[config.mk]
export PLATFORM = ihp-sg13g2
export DESIGN_NAME = sram_port_arbiter
export DESIGN_NICKNAME = d
export VERILOG_FILES = /design/src/rtl/sram_port_arbiter.sv
export SDC_FILE = /design/constraint.sdc
export NUM_CORES = 1
export LEC_CHECK = 0
export BUFFER_PORTS_ARGS = -buffer_cell sg13g2_buf_2
export CAP_MARGIN = 20
export CORE_AREA = 20 20 171 174
export CTS_CLUSTER_SIZE = 5
export DETAILED_ROUTE_END_ITERATION = 8
export DIE_AREA = 0 0 191 194
export PLACE_DENSITY = 0.55
export SETUP_SLACK_MARGIN = 0.3
export SYNTH_ARGS = -nofsm -noshare
export SYNTH_HDL_FRONTEND = slang
export SYNTH_SLANG_ARGS = --single-unit
[constraint.sdc]
create_clock -name clk -period 2.65 [get_ports clk]
set_input_delay 0.265 -clock clk [delete_from_list [all_inputs] [get_ports clk]]
set_output_delay 0.265 -clock clk [all_outputs]
set_load 0.005 [all_outputs]
[src/rtl/sram_port_arbiter.sv]
// ---------------------------------------------------------------------------
// sram_port_arbiter
//
// Purpose:
//   Shares the single-ported (one read + one write address) combined_ram
//   between two requesters. Port 0 is the PUF readout FSM, port 1 is the
//   test-pattern writer / debug access. At most one command is accepted per
//   cycle and is registered onto the RAM ports. Read data is returned to
//   the originating port exactly two cycles after the command is accepted.
//   Arbitration is round-robin. A port may hold ownership across consecutive
//   commands using its lock input; the lock is capped at MAX_BURST grants
//   while the other port is waiting.
//
// Ports:
//   clk, rst                 clock, synchronous active-high reset
//   req0/1, lock0/1          command request, keep-ownership request
//   we0/1                    1 = write, 0 = read
//   addr0/1, wdata0/1        word address, write data
//   wmask0/1                 write mask, a 1 bit is left unchanged in RAM
//   gnt0/1                   command accepted this cycle (combinational)
//   rvalid0/1, rdata0/1      read return, rdata is ram_rdata qualified by rvalid
//   ram_raddr, ram_waddr     registered RAM addresses
//   ram_we, ram_wdata,       registered RAM write controls
//   ram_wmask
//   ram_rdata                RAM read data, one cycle after ram_raddr
// ---------------------------------------------------------------------------
module sram_port_arbiter #(
    parameter int ADDR_W    = 13,
    parameter int DATA_W    = 16,
    parameter int MAX_BURST = 8
) (
    input  logic              clk,
    input  logic              rst,

    input  logic              req0,
    input  logic              lock0,
    input  logic              we0,
    input  logic [ADDR_W-1:0] addr0,
    input  logic [DATA_W-1:0] wdata0,
    input  logic [DATA_W-1:0] wmask0,

    input  logic              req1,
    input  logic              lock1,
    input  logic              we1,
    input  logic [ADDR_W-1:0] addr1,
    input  logic [DATA_W-1:0] wdata1,
    input  logic [DATA_W-1:0] wmask1,

    output logic              gnt0,
    output logic              gnt1,
    output logic              rvalid0,
    output logic              rvalid1,
    output logic [DATA_W-1:0] rdata0,
    output logic [DATA_W-1:0] rdata1,

    output logic [ADDR_W-1:0] ram_raddr,
    output logic [ADDR_W-1:0] ram_waddr,
    output logic              ram_we,
    output logic [DATA_W-1:0] ram_wdata,
    output logic [DATA_W-1:0] ram_wmask,
    input  logic [DATA_W-1:0] ram_rdata
);

    typedef enum logic [1:0] {
        IDLE = 2'd0,
        OWN0 = 2'd1,
        OWN1 = 2'd2
    } state_t;

    localparam logic [15:0] BURST_CAP = 16'(MAX_BURST);

    state_t      state;
    state_t      state_next;
    logic        rr_ptr;
    logic        rr_next;
    logic [15:0] burst_cnt;
    logic [15:0] burst_next;
    logic [15:0] burst_inc;
    logic        rearbitrate;

    logic              accept;
    logic              sel1;
    logic              cmd_we;
    logic [ADDR_W-1:0] cmd_addr;
    logic [DATA_W-1:0] cmd_wdata;
    logic [DATA_W-1:0] cmd_wmask;

    logic ram_we_q;
    logic tag1_valid;
    logic tag1_port;
    logic tag2_valid;
    logic tag2_port;

    // Burst counter increments saturate so a long uncontested lock never wraps.
    assign burst_inc = (burst_cnt == 16'hFFFF) ? burst_cnt : burst_cnt + 16'd1;

    // Arbitration: rr_ptr = 1 means port 1 wins a tie.
    // Releasing ownership falls through to the idle arbitration in the same
    // cycle, so a release never costs a bubble. Every grant leaves rr_ptr
    // pointing at the other port, except a forced hand-over at the burst cap,
    // which points back at the port that was capped.
    always_comb begin
        state_next  = state;
        rr_next     = rr_ptr;
        burst_next  = burst_cnt;
        gnt0        = 1'b0;
        gnt1        = 1'b0;
        rearbitrate = 1'b0;

        case (state)
            IDLE: begin
                rearbitrate = 1'b1;
            end
            OWN0: begin
                if (!req0 || !lock0) begin
                    rearbitrate = 1'b1;
                end else if ((burst_cnt < BURST_CAP) || !req1) begin
                    gnt0       = 1'b1;
                    burst_next = burst_inc;
                    rr_next    = 1'b1;
                end else begin
                    gnt1    = 1'b1;
                    rr_next = 1'b0;
                    if (lock1) begin
                        state_next = OWN1;
                        burst_next = 16'd1;
                    end else begin
                        state_next = IDLE;
                        burst_next = 16'd0;
                    end
                end
            end
            OWN1: begin
                if (!req1 || !lock1) begin
                    rearbitrate = 1'b1;
                end else if ((burst_cnt < BURST_CAP) || !req0) begin
                    gnt1       = 1'b1;
                    burst_next = burst_inc;
                    rr_next    = 1'b0;
                end else begin
                    gnt0    = 1'b1;
                    rr_next = 1'b1;
                    if (lock0) begin
                        state_next = OWN0;
                        burst_next = 16'd1;
                    end else begin
                        state_next = IDLE;
                        burst_next = 16'd0;
                    end
                end
            end
            default: begin
                state_next = IDLE;
                burst_next = 16'd0;
            end
        endcase

        if (rearbitrate) begin
            state_next = IDLE;
            burst_next = 16'd0;
            if (req1 && (!req0 || rr_ptr)) begin
                gnt1    = 1'b1;
                rr_next = 1'b0;
                if (lock1) begin
                    state_next = OWN1;
                    burst_next = 16'd1;
                end
            end else if (req0) begin
                gnt0    = 1'b1;
                rr_next = 1'b1;
                if (lock0) begin
                    state_next = OWN0;
                    burst_next = 16'd1;
                end
            end
        end

        // Nothing is accepted while reset is being sampled.
        if (rst) begin
            gnt0 = 1'b0;
            gnt1 = 1'b0;
        end
    end

    // Arbiter state register.
    always_ff @(posedge clk) begin
        if (rst) begin
            state     <= IDLE;
            rr_ptr    <= 1'b0;
            burst_cnt <= 16'd0;
        end else begin
            state     <= state_next;
            rr_ptr    <= rr_next;
            burst_cnt <= burst_next;
        end
    end

    // Command mux from the granted port.
    assign accept    = gnt0 | gnt1;
    assign sel1      = gnt1;
    assign cmd_we    = sel1 ? we1    : we0;
    assign cmd_addr  = sel1 ? addr1  : addr0;
    assign cmd_wdata = sel1 ? wdata1 : wdata0;
    assign cmd_wmask = sel1 ? wmask1 : wmask0;

    // RAM port registers and read-return tag pipeline.
    // Address/data registers only load on an accept so idle cycles keep the
    // RAM inputs quiet; only the write enable drops back to 0.
    // The tag pipeline is {valid, port}; its second stage lines up with the
    // cycle in which ram_rdata carries the addressed word.
    always_ff @(posedge clk) begin
        if (rst) begin
            ram_we_q   <= 1'b0;
            ram_raddr  <= '0;
            ram_waddr  <= '0;
            ram_wdata  <= '0;
            ram_wmask  <= '0;
            tag1_valid <= 1'b0;
            tag1_port  <= 1'b0;
            tag2_valid <= 1'b0;
            tag2_port  <= 1'b0;
        end else begin
            ram_we_q   <= accept && cmd_we;
            tag1_valid <= accept && !cmd_we;
            tag1_port  <= sel1;
            tag2_valid <= tag1_valid;
            tag2_port  <= tag1_port;
            if (accept) begin
                ram_raddr <= cmd_addr;
                ram_waddr <= cmd_addr;
                ram_wdata <= cmd_wdata;
                ram_wmask <= cmd_wmask;
            end
        end
    end

    // A write that is registered but not yet committed when reset is sampled
    // must not reach the RAM, so the enable is masked by rst.
    assign ram_we = ram_we_q && !rst;

    assign rvalid0 = tag2_valid && !tag2_port;
    assign rvalid1 = tag2_valid &&  tag2_port;
    assign rdata0  = ram_rdata;
    assign rdata1  = ram_rdata;

endmodule

==> out/metrics.csv, run 1 <==
stage,metric,value,unit
run_status,outcome,"complete, but fails checks",
run_status,failing_checks,fanout limit,
clock_network,cts_setup_buffers,0,
clock_network,post_cts_resized,0,
hold_path,worstHoldStart,rst,
global_route,pin_count_of_the_biggest_net_entering_global_routing,17,
synthesis,yosys-top-cells-count,"sg13g2_dfrbpq_1, sg13g2_buf_1, sg13g2_inv_1",
placement,finalWeightedCongestion,0.607,
critical_path,critical_register_to_register_path_startpoint,burst_cnt[0],
synthesis,post_synthesis_instance_area,0.00670,mm^2
floorplan,tapcells_inserted,0,
drt,antenna_left,0,
synthesis,sequential_fraction_of_the_synthesis_area,50.5,%
power_and_ir_drop,worst_ir_drop_vdd,22.2,mV
timing,grt_setup_unrepaired,false,
placement,dp.final_hpwl,13.4,mm
power_and_ir_drop,power_leakage,0.897,uW
floorplan,pin_count,209,
timing,fmax,0.483,GHz
global_route,vias_in_the_first_global_route,3456,
critical_path,arrival_time_of_data_at_the_critical_path_endpoint,1.81,ns
drt,routed-via-count,3310,
timing,timing.slew.headroom,88.4,%
global_route,grt_overflow_total,0,
hold_path,hold_end,state[1],
floorplan,core_region_area,0.0228,mm^2
synthesis,synth_most_common_cell,sg13g2_dfrbpq_1,
synthesis,ys_top_cells_by_area,"sg13g2_dfrbpq_1, sg13g2_buf_1, sg13g2_mux2_1",
synthesis,synth-main-ff-cell,sg13g2_dfrbpq_1,
clock_network,cts_num_sinks,69,
power_and_ir_drop,pwr_cell_area,339,mW/mm^2
global_route,antenna_found_initial,0,
placement,port_buffers,160,
drt,drcViolationCount,0,
clock_network,insertion_delay,0.30,ns
critical_path,r2r-end,burst_cnt[9],
synthesis,ys_seq_elements,69,
timing,drv_fanout,1,
drt,vias_per_cell,5.08,
synthesis,yosys_cell_types,29,
timing,post-route-min-period,2.07,ns
drt,totalWireLength,16.1,mm
hold_path,hold_path_depth,2,
floorplan,die_height,194,um
synthesis,synthCells,431,
clock_network,cts.clk_slew.worst_paths,0.03,ns
clock_network,clock_tree.htree_level_count,4,
critical_path,setup.worst_path.class,reg -> out,
timing,setup_viol,0,
drt,wire_per_inst,24.6,um
critical_path,reg2reg_slack,0.77,ns
synthesis,synth-warning-count,1,
synthesis,netlist.top_cell.by_area,sg13g2_dfrbpq_1,
timing,tns,0,ns
global_route,grt_first_pass_wirelength,23.4,mm
finish,num_antenna_cells,0,
clock_network,tritoncts.num_buffers,17,
synthesis,netlist.area_leader.share,50.5,%
floorplan,initial_standard_cell_utilization_of_the_core,29.4,%
timing,final_slew_viol_count,0,
hold_path,hp-class,in -> reg,
timing,worst-slew-pin-transition,0.292,ns
clock_network,cts_buffer_depth,2,
power_and_ir_drop,final_total_power,3110,uW
timing,fin_skew,0.0115,ns
critical_path,worst-r2r-cell-count,7,
critical_path,worst_setup_path_end_kind,output port,
clock_network,cts.hold.buffers_added,0,
flow_run,cap_viol_max_count,0,
floorplan,std_cell_rows,40,
global_route,grt_usage,5.76,%
clock_network,ctsRootBufferMaster,sg13g2_buf_8,
drt,dr.first_iter.drc_count,138,
critical_path,setup.worst_path.start_class,flip-flop,
clock_network,cts_tree,built,
finish,final_layout_size_suffix_gt1_share,28.2,%
critical_path,cp_max_fo,8,
timing,final_hold_violation_count,0,
drt,drt_first_pass_iters,4,
timing,final_cycle_share,78.2,%
finish,final_net_count,757,
finish,areaGrowthSynthToFinish,36.9,%
floorplan,die_x,191,um
floorplan,die_area,0.0371,mm^2
critical_path,timing.critical_path.required,2.38,ns
synthesis,syn_avg_cell_area,15.5,um^2
state kept, by name, indices dropped and copies added, names as in the netlist, 2 cells and up:
register,flops
state,2
burst_cnt,16
ram_waddr,13
ram_wmask,16
ram_wdata,16
per-stage QoR:
step	util, %	area, um^2	std cells	worst slack (ns)	hold slack, ns
finish	40.3	9180	652	0.578	0.118
CTS	40.2	9160	650	0.464	0.106
global placement	36.6	8350	622	0.733	0.252
global route	40.3	9180	652	0.402	0.0940
floorplan	-	7190	499	1.18	0.246
detailed placement	36.6	8350	622	0.679	0.249
area by class of cell:
type                    count  area [um^2]
clock buffers              17          749
flip-flops and latches     69         3380
tie cells                  69          501
multi-input cells         234         2470
clock inverters            11         59.9
repair buffers            194         1700
fillers                  1472        13600
inverters                  58          318
cell families after synthesis:
kind of cell           synth area share [%]
multiplexers                           6.50
AND/OR/NAND/NOR                        9.67
flip-flops                             50.5
other                                 0.108
buffers and inverters                  12.6
AO/OA/AOI/OAI                          18.7
XOR/XNOR                               1.95
cell usage in the layout (no fill, tap or decap):
master,n
sg13g2_nand2b_1,3
sg13g2_nand3_1,6
sg13g2_a21oi_1,46
sg13g2_buf_2,162
sg13g2_a21o_1,8
sg13g2_buf_16,16
sg13g2_a221oi_1,1
sg13g2_inv_1,68
sg13g2_xnor2_1,7
sg13g2_buf_8,1
sg13g2_mux2_1,24
sg13g2_nor4_1,1
sg13g2_a22oi_1,26
sg13g2_nor4_2,3
sg13g2_or3_1,1
sg13g2_and4_1,1
sg13g2_or2_1,2
sg13g2_inv_2,1
sg13g2_xor2_1,2
sg13g2_and2_1,4
sg13g2_nor3_1,5
sg13g2_and4_2,1
sg13g2_nand2_1,32
sg13g2_o21ai_1,48
sg13g2_nand4_1,3
sg13g2_nor2_1,5
sg13g2_nor2b_1,5
sg13g2_tiehi,69
sg13g2_buf_1,32
sg13g2_dfrbpq_1,69
worst max-delay path by stage:
stage / from / endpoint / slack [ns]
global placement: burst_cnt[13] / ram_waddr[8] / 0.73
CTS: burst_cnt[10] / gnt0 / 0.46
finish: burst_cnt[10] / gnt0 / 0.58
detailed placement: burst_cnt[10] / ram_wmask[1] / 0.68
global route: burst_cnt[10] / gnt0 / 0.40
floorplan: burst_cnt[0] / burst_cnt[10] / 1.18
where the power goes:
part / total (uW) / switching (uW) / internal (uW)
registers: 1540 / 29.7 / 1510
clock network: 1290 / 370 / 914
logic: 285 / 139 / 145
routing by layer:
layer / global-route usage (%) / wire [um] / vias to the layer above
Metal4: 0.124 / 300 / 0
Metal5: 0 / 0 / -
Metal1: - / - / 1818
Metal2: 15.0 / 9250 / 1432
Metal3: 8.72 / 6500 / 60
worst max-delay path, stage by stage, from the launching register on:
cell and delay [ns]:
sg13g2_dfrbpq_1 0.21, sg13g2_nor4_2 0.17, sg13g2_nand4_1 0.13, sg13g2_buf_2 0.12
sg13g2_a21o_1 0.13, sg13g2_a21oi_1 0.16, sg13g2_buf_1 0.23, sg13g2_buf_1 0.22
sg13g2_buf_2 0.13
Note: power is estimated with default switching activity, not from simulation.
==> run 2: changes to the inputs <==
==> constraint.sdc (replaced) <==
create_clock -name clk -period 2.14 [get_ports clk]
set_input_delay 0.214 -clock clk [delete_from_list [all_inputs] [get_ports clk]]
set_output_delay 0.214 -clock clk [all_outputs]
set_load 0.005 [all_outputs]
==> run 2 against run 1 <==
Critical path type unchanged; global-route usage is essentially flat; clock skew shrank 0.0054 ns; wire length grew 0.21%; worst setup slack lost 0.22 ns; cell area grew 0.93%; the flow still finishes with violations (fanout limit); count of clock-buffer cells in the layout is the same; core utilization grew 0.37 points; total power grew 24%; via count grew 1.0%.
==> out/metrics.csv, run 2 (same netlist as run 1, synthesis figures left out) <==
stage,metric,value,unit
timing,post-route-min-period,1.78,ns
finish,final_common_cell,sg13g2_buf_2,
critical_path,timing.critical_path.required,1.93,ns
power_and_ir_drop,seqPwrFrac,49.4,%
timing,hold_ws,0.0745,ns
finish,num_antenna_cells,0,
placement,finalWeightedCongestion,0.598,
timing,setup_viol,0,
drt,antenna_left,0,
clock_network,tritoncts.num_buffers,17,
critical_path,cp_cell_sequence,"nor4_2, and4_1, o21ai_1, a21o_2, inv_2, buf_4, buf_4, buf_2",
floorplan,tapcells_inserted,0,
drt,dr.first_iter.drc_count,187,
clock_network,cts_num_sinks,69,
clock_network,cts.clk_slew.worst_paths,0.03,ns
timing,drv_fanout,1,
finish,final_layout_size_suffix_gt1_share,29.5,%
global_route,grt_first_pass_wirelength,23.4,mm
hold_path,hold_path_depth,2,
critical_path,worst_path_max_delay_cell,sg13g2_dfrbpq_2,
clock_network,cts_tree,built,
timing,final_slew_viol_count,0,
finish,design_area,0.00926,mm^2
clock_network,cts_buffer_depth,2,
drt,vias_per_cell,5.09,
critical_path,cp_max_fo,8,
hold_path,hold_end,tag1_valid,
power_and_ir_drop,pwr-share-clk,41.4,%
global_route,grt_usage,5.77,%
power_and_ir_drop,cell_internal_pwr,3180,uW
critical_path,critPathMaxStageDelay,0.20,ns
power_and_ir_drop,worst_ir_drop_vdd,6.63,mV
critical_path,arrival_time_of_data_at_the_critical_path_endpoint,1.56,ns
placement,port_buffers,160,
hold_path,worstHoldStart,we1,
timing,final_cycle_share,83.1,%
run_status,failing_checks,fanout limit,
floorplan,die_area,0.0371,mm^2
floorplan,core_region_area,0.0228,mm^2
timing,worst-slew-pin-transition,0.273,ns
drt,totalWireLength,16.1,mm
finish,areaGrowthSynthToFinish,38.2,%
floorplan,std_cell_rows,40,
power_and_ir_drop,pwr_cell_area,416,mW/mm^2
floorplan,pin_count,209,
power_and_ir_drop,combPwrFrac,9.2,%
power_and_ir_drop,swShare,17.4,%
critical_path,worst-r2r-cell-count,7,
global_route,antenna_found_initial,0,
global_route,pin_count_of_the_biggest_net_entering_global_routing,17,
critical_path,r2r-end,burst_cnt[0],
finish,layout_common_cells,"sg13g2_buf_2, sg13g2_tiehi, sg13g2_inv_1, sg13g2_dfrbpq_1, sg13g2_o21ai_1",
hold_path,hp-class,in -> reg,
placement,dp.final_hpwl,13.3,mm
critical_path,timing.critical_path.buf_inv,4,
timing,tns,0,ns
clock_network,ctsRootBufferMaster,sg13g2_buf_8,
finish,reg_top3,"burst_cnt (16), ram_wdata (16), ram_wmask (16)",
drt,drt_first_pass_iters,6,
timing,fin_skew,0.00614,ns
power_and_ir_drop,power_leakage,0.898,uW
flow_run,cap_viol_max_count,0,
timing,timing.slew.headroom,89.1,%
power_and_ir_drop,total_switching_power,671,uW
drt,wire_per_inst,24.5,um
critical_path,reg2reg_slack,0.48,ns
clock_network,clock_tree.htree_level_count,4,
finish,final_net_count,762,
floorplan,initial_standard_cell_utilization_of_the_core,29.4,%
floorplan,die_x,191,um
run_status,outcome,"complete, but fails checks",
critical_path,setup.worst_path.start_class,flip-flop,
finish,finalCoreUtilization,40.6,%
critical_path,crit_path_frequent_cell,sg13g2_buf_4,
timing,grt_setup_unrepaired,true,
global_route,vias_in_the_first_global_route,3510,
placement,placed_cell_area,0.00836,mm^2
drt,routed-via-count,3343,
timing,fmax,0.562,GHz
power_and_ir_drop,final_total_power,3860,uW
critical_path,worst_setup_path_end_kind,output port,
clock_network,insertion_delay,0.30,ns
critical_path,setup.worst_path.class,reg -> out,
global_route,grt_overflow_total,0,
floorplan,die_height,194,um
drt,drcViolationCount,0,
timing,final_hold_violation_count,0,
critical_path,dominant_delay_contributor_by_cell_family_on_the_critical_path,buffers and inverters,
critical_path,critical_register_to_register_path_startpoint,burst_cnt[0],
[run 2: per-stage QoR]
step / std cells / worst slack, ns
floorplan: 499 / 0.671
global placement: 622 / 0.360
detailed placement: 622 / 0.276
CTS: 653 / 0.268
global route: 657 / 0.261
finish: 657 / 0.361
[run 2: power by group through the flow]
stage                     combinational (uW)  sequential, uW  clock (uW)
after detailed placement                 352            1920           0
after global placement                   351            1920           0
final                                    356            1900        1600
after floorplan                          184            1910           0
after global routing                     396            1910        1680
after CTS                                356            1910        1630
[run 2: how the worst max path moves through the flow]
stage,from,end,slack (ns),cells past startpoint
finish,burst_cnt[5],gnt1,0.36,8
global route,burst_cnt[10],gnt1,0.26,8
CTS,burst_cnt[5],gnt1,0.27,8
detailed placement,burst_cnt[5],ram_wmask[11],0.28,9
global placement,burst_cnt[5],ram_wmask[11],0.36,9
floorplan,burst_cnt[0],burst_cnt[10],0.67,6
[run 2: worst register-to-register path, stage by stage, from the launching register on]
cell             delay (ns)
sg13g2_dfrbpq_1        0.23
sg13g2_nand4_1         0.28
sg13g2_nor4_2          0.31
sg13g2_and4_2          0.28
sg13g2_nand4_1         0.16
sg13g2_buf_4           0.14
sg13g2_a21oi_1         0.08
sg13g2_or2_1           0.07
[run 2: repair_timing]
action	CTS	global route
setup endpoints to repair	10	2
hold buffers	0	0
pin swaps	2	4
gates resized for setup	5	5
endpoints found under the hold margin	0	0
setup buffers	3	4
[run 2: cell type report]
class	instances	area, um^2
fill	1443	13500
multi-input combinational	234	2480
sequential	69	3380
timing repair buffer	199	1770
clock inverter	11	59.9
tie	69	501
inverter	58	318
clock buffer	17	749
[run 2: layer usage]
layer / wire length (um) / global-route usage (%) / part of all wire, % / vias to the layer above
Metal1: - / - / - / 1830
Metal2: 8900 / 14.5 / 55 / 1454
Metal3: 6780 / 9.13 / 42 / 59
Metal4: 409 / 0.124 / 2.5 / 0
Metal5: 0 / 0 / 0 / -
==> run 3: changes to the inputs <==
==> constraint.sdc (replaced) <==
create_clock -name clk -period 1.8 [get_ports clk]
set_input_delay 0.18 -clock clk [delete_from_list [all_inputs] [get_ports clk]]
set_output_delay 0.18 -clock clk [all_outputs]
set_load 0.005 [all_outputs]
==> run 3 against run 2 <==
Via count grew 5.3%; flip-flop and latch count stayed put; first-iteration DRC count rose by 21%; count of clock-buffer cells in the layout did not move; clock power up 18%; clock skew grew 0.010 ns; largest power group unchanged; total power grew 22%; global-route usage rose by 0.26 points; combinational power up 49%; worst hold slack worse by 0.029 ns; the run still ends with fanout limit unresolved; sequential power increased by 19%; register-to-register slack got worse by 0.33 ns.
==> out/metrics.csv, run 3 (same netlist as run 1, synthesis figures left out) <==
stage,metric,value,unit
run_status,outcome,"complete, but fails checks",
run_status,failing_checks,fanout limit,
finish,reg_top3,"burst_cnt (16), ram_wdata (16), ram_wmask (16)",
timing,post-route-min-period,1.65,ns
global_route,vias_in_the_first_global_route,3613,
critical_path,critical_register_to_register_path_startpoint,burst_cnt[3],
timing,final_hold_violation_count,0,
global_route,globalRoute.busiestLayer,Metal2,
floorplan,initial_standard_cell_utilization_of_the_core,29.4,%
hold_path,hold_path_depth,2,
placement,finalWeightedCongestion,0.607,
critical_path,arrival_time_of_data_at_the_critical_path_endpoint,1.47,ns
timing,tns,0,ns
clock_network,ctsRootBufferMaster,sg13g2_buf_8,
global_route,metal4_usage,0.124,%
critical_path,dominant_delay_contributor_by_cell_family_on_the_critical_path,buffers and inverters,
critical_path,worst_setup_path_endpoint,gnt0,
finish,final_layout_size_suffix_gt1_share,33.9,%
drt,routed-via-count,3521,
finish,num_antenna_cells,0,
global_route,pin_count_of_the_biggest_net_entering_global_routing,17,
drt,drcViolationCount,0,
placement,port_buffers,160,
finish,final_net_count,790,
global_route,antenna_found_initial,0,
placement,placed_cell_area,0.00844,mm^2
critical_path,timing.critical_path.buf_inv,5,
critical_path,setup.worst_path.start_class,flip-flop,
finish,layout_common_cells,"sg13g2_buf_2, sg13g2_tiehi, sg13g2_inv_1, sg13g2_dfrbpq_1, sg13g2_o21ai_1",
power_and_ir_drop,combPwrFrac,11.3,%
critical_path,critPathMaxStageDelay,0.19,ns
drt,antenna_left,0,
power_and_ir_drop,total_switching_power,824,uW
power_and_ir_drop,cell_internal_pwr,3860,uW
timing,worst-slew-pin-transition,0.222,ns
critical_path,crit_cells,9,
floorplan,std_cell_rows,40,
finish,final_common_cell,sg13g2_buf_2,
drt,dr.first_iter.drc_count,227,
global_route,gr-usage-metal3,8.99,%
finish,final_cell_count_no_fill,685,
floorplan,pin_count,209,
critical_path,cp_max_fo,3,
clock_network,clock_tree.htree_level_count,4,
power_and_ir_drop,swShare,17.6,%
timing,final.setup.worst_slack,0.148,ns
power_and_ir_drop,pwr-share-clk,40.3,%
timing,fin_skew,0.0165,ns
timing,fmax,0.605,GHz
clock_network,cts.hold.buffers_added,0,
critical_path,worst_path_max_delay_cell,sg13g2_nand4_1,
critical_path,timing.critical_path.required,1.62,ns
clock_network,cts_num_sinks,69,
placement,dp.final_hpwl,13.8,mm
timing,drv_fanout,1,
clock_network,insertion_delay,0.30,ns
clock_network,tritoncts.num_buffers,17,
floorplan,die_area,0.0371,mm^2
clock_network,cts_buffer_depth,2,
timing,final_slew_viol_count,0,
clock_network,cts.clk_slew.worst_paths,0.03,ns
power_and_ir_drop,seqPwrFrac,48.3,%
critical_path,setup.worst_path.class,reg -> out,
power_and_ir_drop,pwr_cell_area,467,mW/mm^2
finish,multi_input_comb_area,0.00255,mm^2
floorplan,die_x,191,um
hold_path,hp-class,in -> reg,
floorplan,die_height,194,um
critical_path,reg2reg_slack,0.15,ns
placement,pre_cts_ws,0.120,ns
finish,areaGrowthSynthToFinish,49.9,%
drt,wire_per_inst,25.1,um
critical_path,startpoint,burst_cnt[3],
floorplan,tapcells_inserted,0,
finish,seq_area,0.00339,mm^2
placement,place_inst,630,
finish,final.fill_count,1408,
global_route,grt_usage,6.03,%
timing,hold_ws,0.0454,ns
clock_network,cts_tree,built,
global_route,grt_overflow_total,0,
power_and_ir_drop,power_leakage,0.867,uW
critical_path,worst_setup_path_end_kind,output port,
critical_path,r2r-end,ram_wmask[5],
drt,drt_first_pass_iters,4,
finish,design_area,0.0100,mm^2
power_and_ir_drop,worst_ir_drop_vdd,12.2,mV
critical_path,cp_cell_sequence,"nor4_2, nand4_1, buf_2, a22oi_1, a21oi_2, buf_8, buf_16, buf_16, buf_8",
flow_run,cap_viol_max_count,0,
critical_path,worst-r2r-cell-count,11,
timing,final_cycle_share,91.8,%
drt,vias_per_cell,5.14,
drt,totalWireLength,17.2,mm
global_route,grt_first_pass_wirelength,24.6,mm
floorplan,core_region_area,0.0228,mm^2
timing,grt_setup_unrepaired,true,
timing,setup_viol,0,
timing,timing.slew.headroom,91.1,%
global_route,use_metal2,15.9,%
## run 3: worst min-delay path by stage
stage          slack (ns)      start          to
2_1_floorplan        0.25  tag1_port   tag2_port
3_3_place_gp         0.26  tag1_port   tag2_port
3_5_place_dp         0.26  tag1_port   tag2_port
4_1_cts              0.05        we1  tag1_valid
5_1_grt             0.001        we1  tag1_valid
6_report             0.05        we1  tag1_valid
## run 3: metrics by stage
stage / utilization [%] / total power, uW
floorplan: - / 2490
global placement: 37.0 / 2710
detailed placement: 37.0 / 2710
CTS: 42.3 / 4680
global route: 44.1 / 4850
finish: 44.1 / 4690
## run 3: timing repair
item                                    in CTS  in global routing
gates resized for setup                     40                 39
endpoints found under the setup margin      50                 63
pin swaps                                    8                 41
setup buffers                               19                  8
## run 3: power groups by stage
stage	Combinational (uW)	Clock, uW	Sequential [uW]
detailed placement	430	0	2280
floorplan	218	0	2270
CTS	476	1930	2270
global placement	429	0	2280
global route	576	2000	2280
finish	531	1890	2270
## run 3: cell type report
cell class                 instances  area share (%)
multi-input combinational        234            25.4
tie                               69            4.99
clock inverter                    11           0.596
inverter                          58            3.20
sequential                        69            33.8
timing repair buffer             227            24.6
clock buffer                      17            7.46
## run 3: worst reg2reg max path, stage by stage (launching register included)
cell,delay [ns]
sg13g2_dfrbpq_2,0.18
sg13g2_nor4_2,0.16
sg13g2_nand4_1,0.19
sg13g2_buf_2,0.12
sg13g2_a22oi_1,0.12
sg13g2_a21oi_2,0.10
sg13g2_buf_8,0.09
sg13g2_buf_8,0.07
sg13g2_buf_16,0.07
sg13g2_or2_2,0.19
sg13g2_buf_8,0.11
sg13g2_o21ai_1,0.09
## run 3: layer usage
| layer | up-vias | wire length, um |
|---|---|---|
| Metal5 | - | 12 |
| Metal4 | 4 | 410 |
| Metal3 | 91 | 6770 |
| Metal2 | 1536 | 9990 |
| Metal1 | 1890 | - |
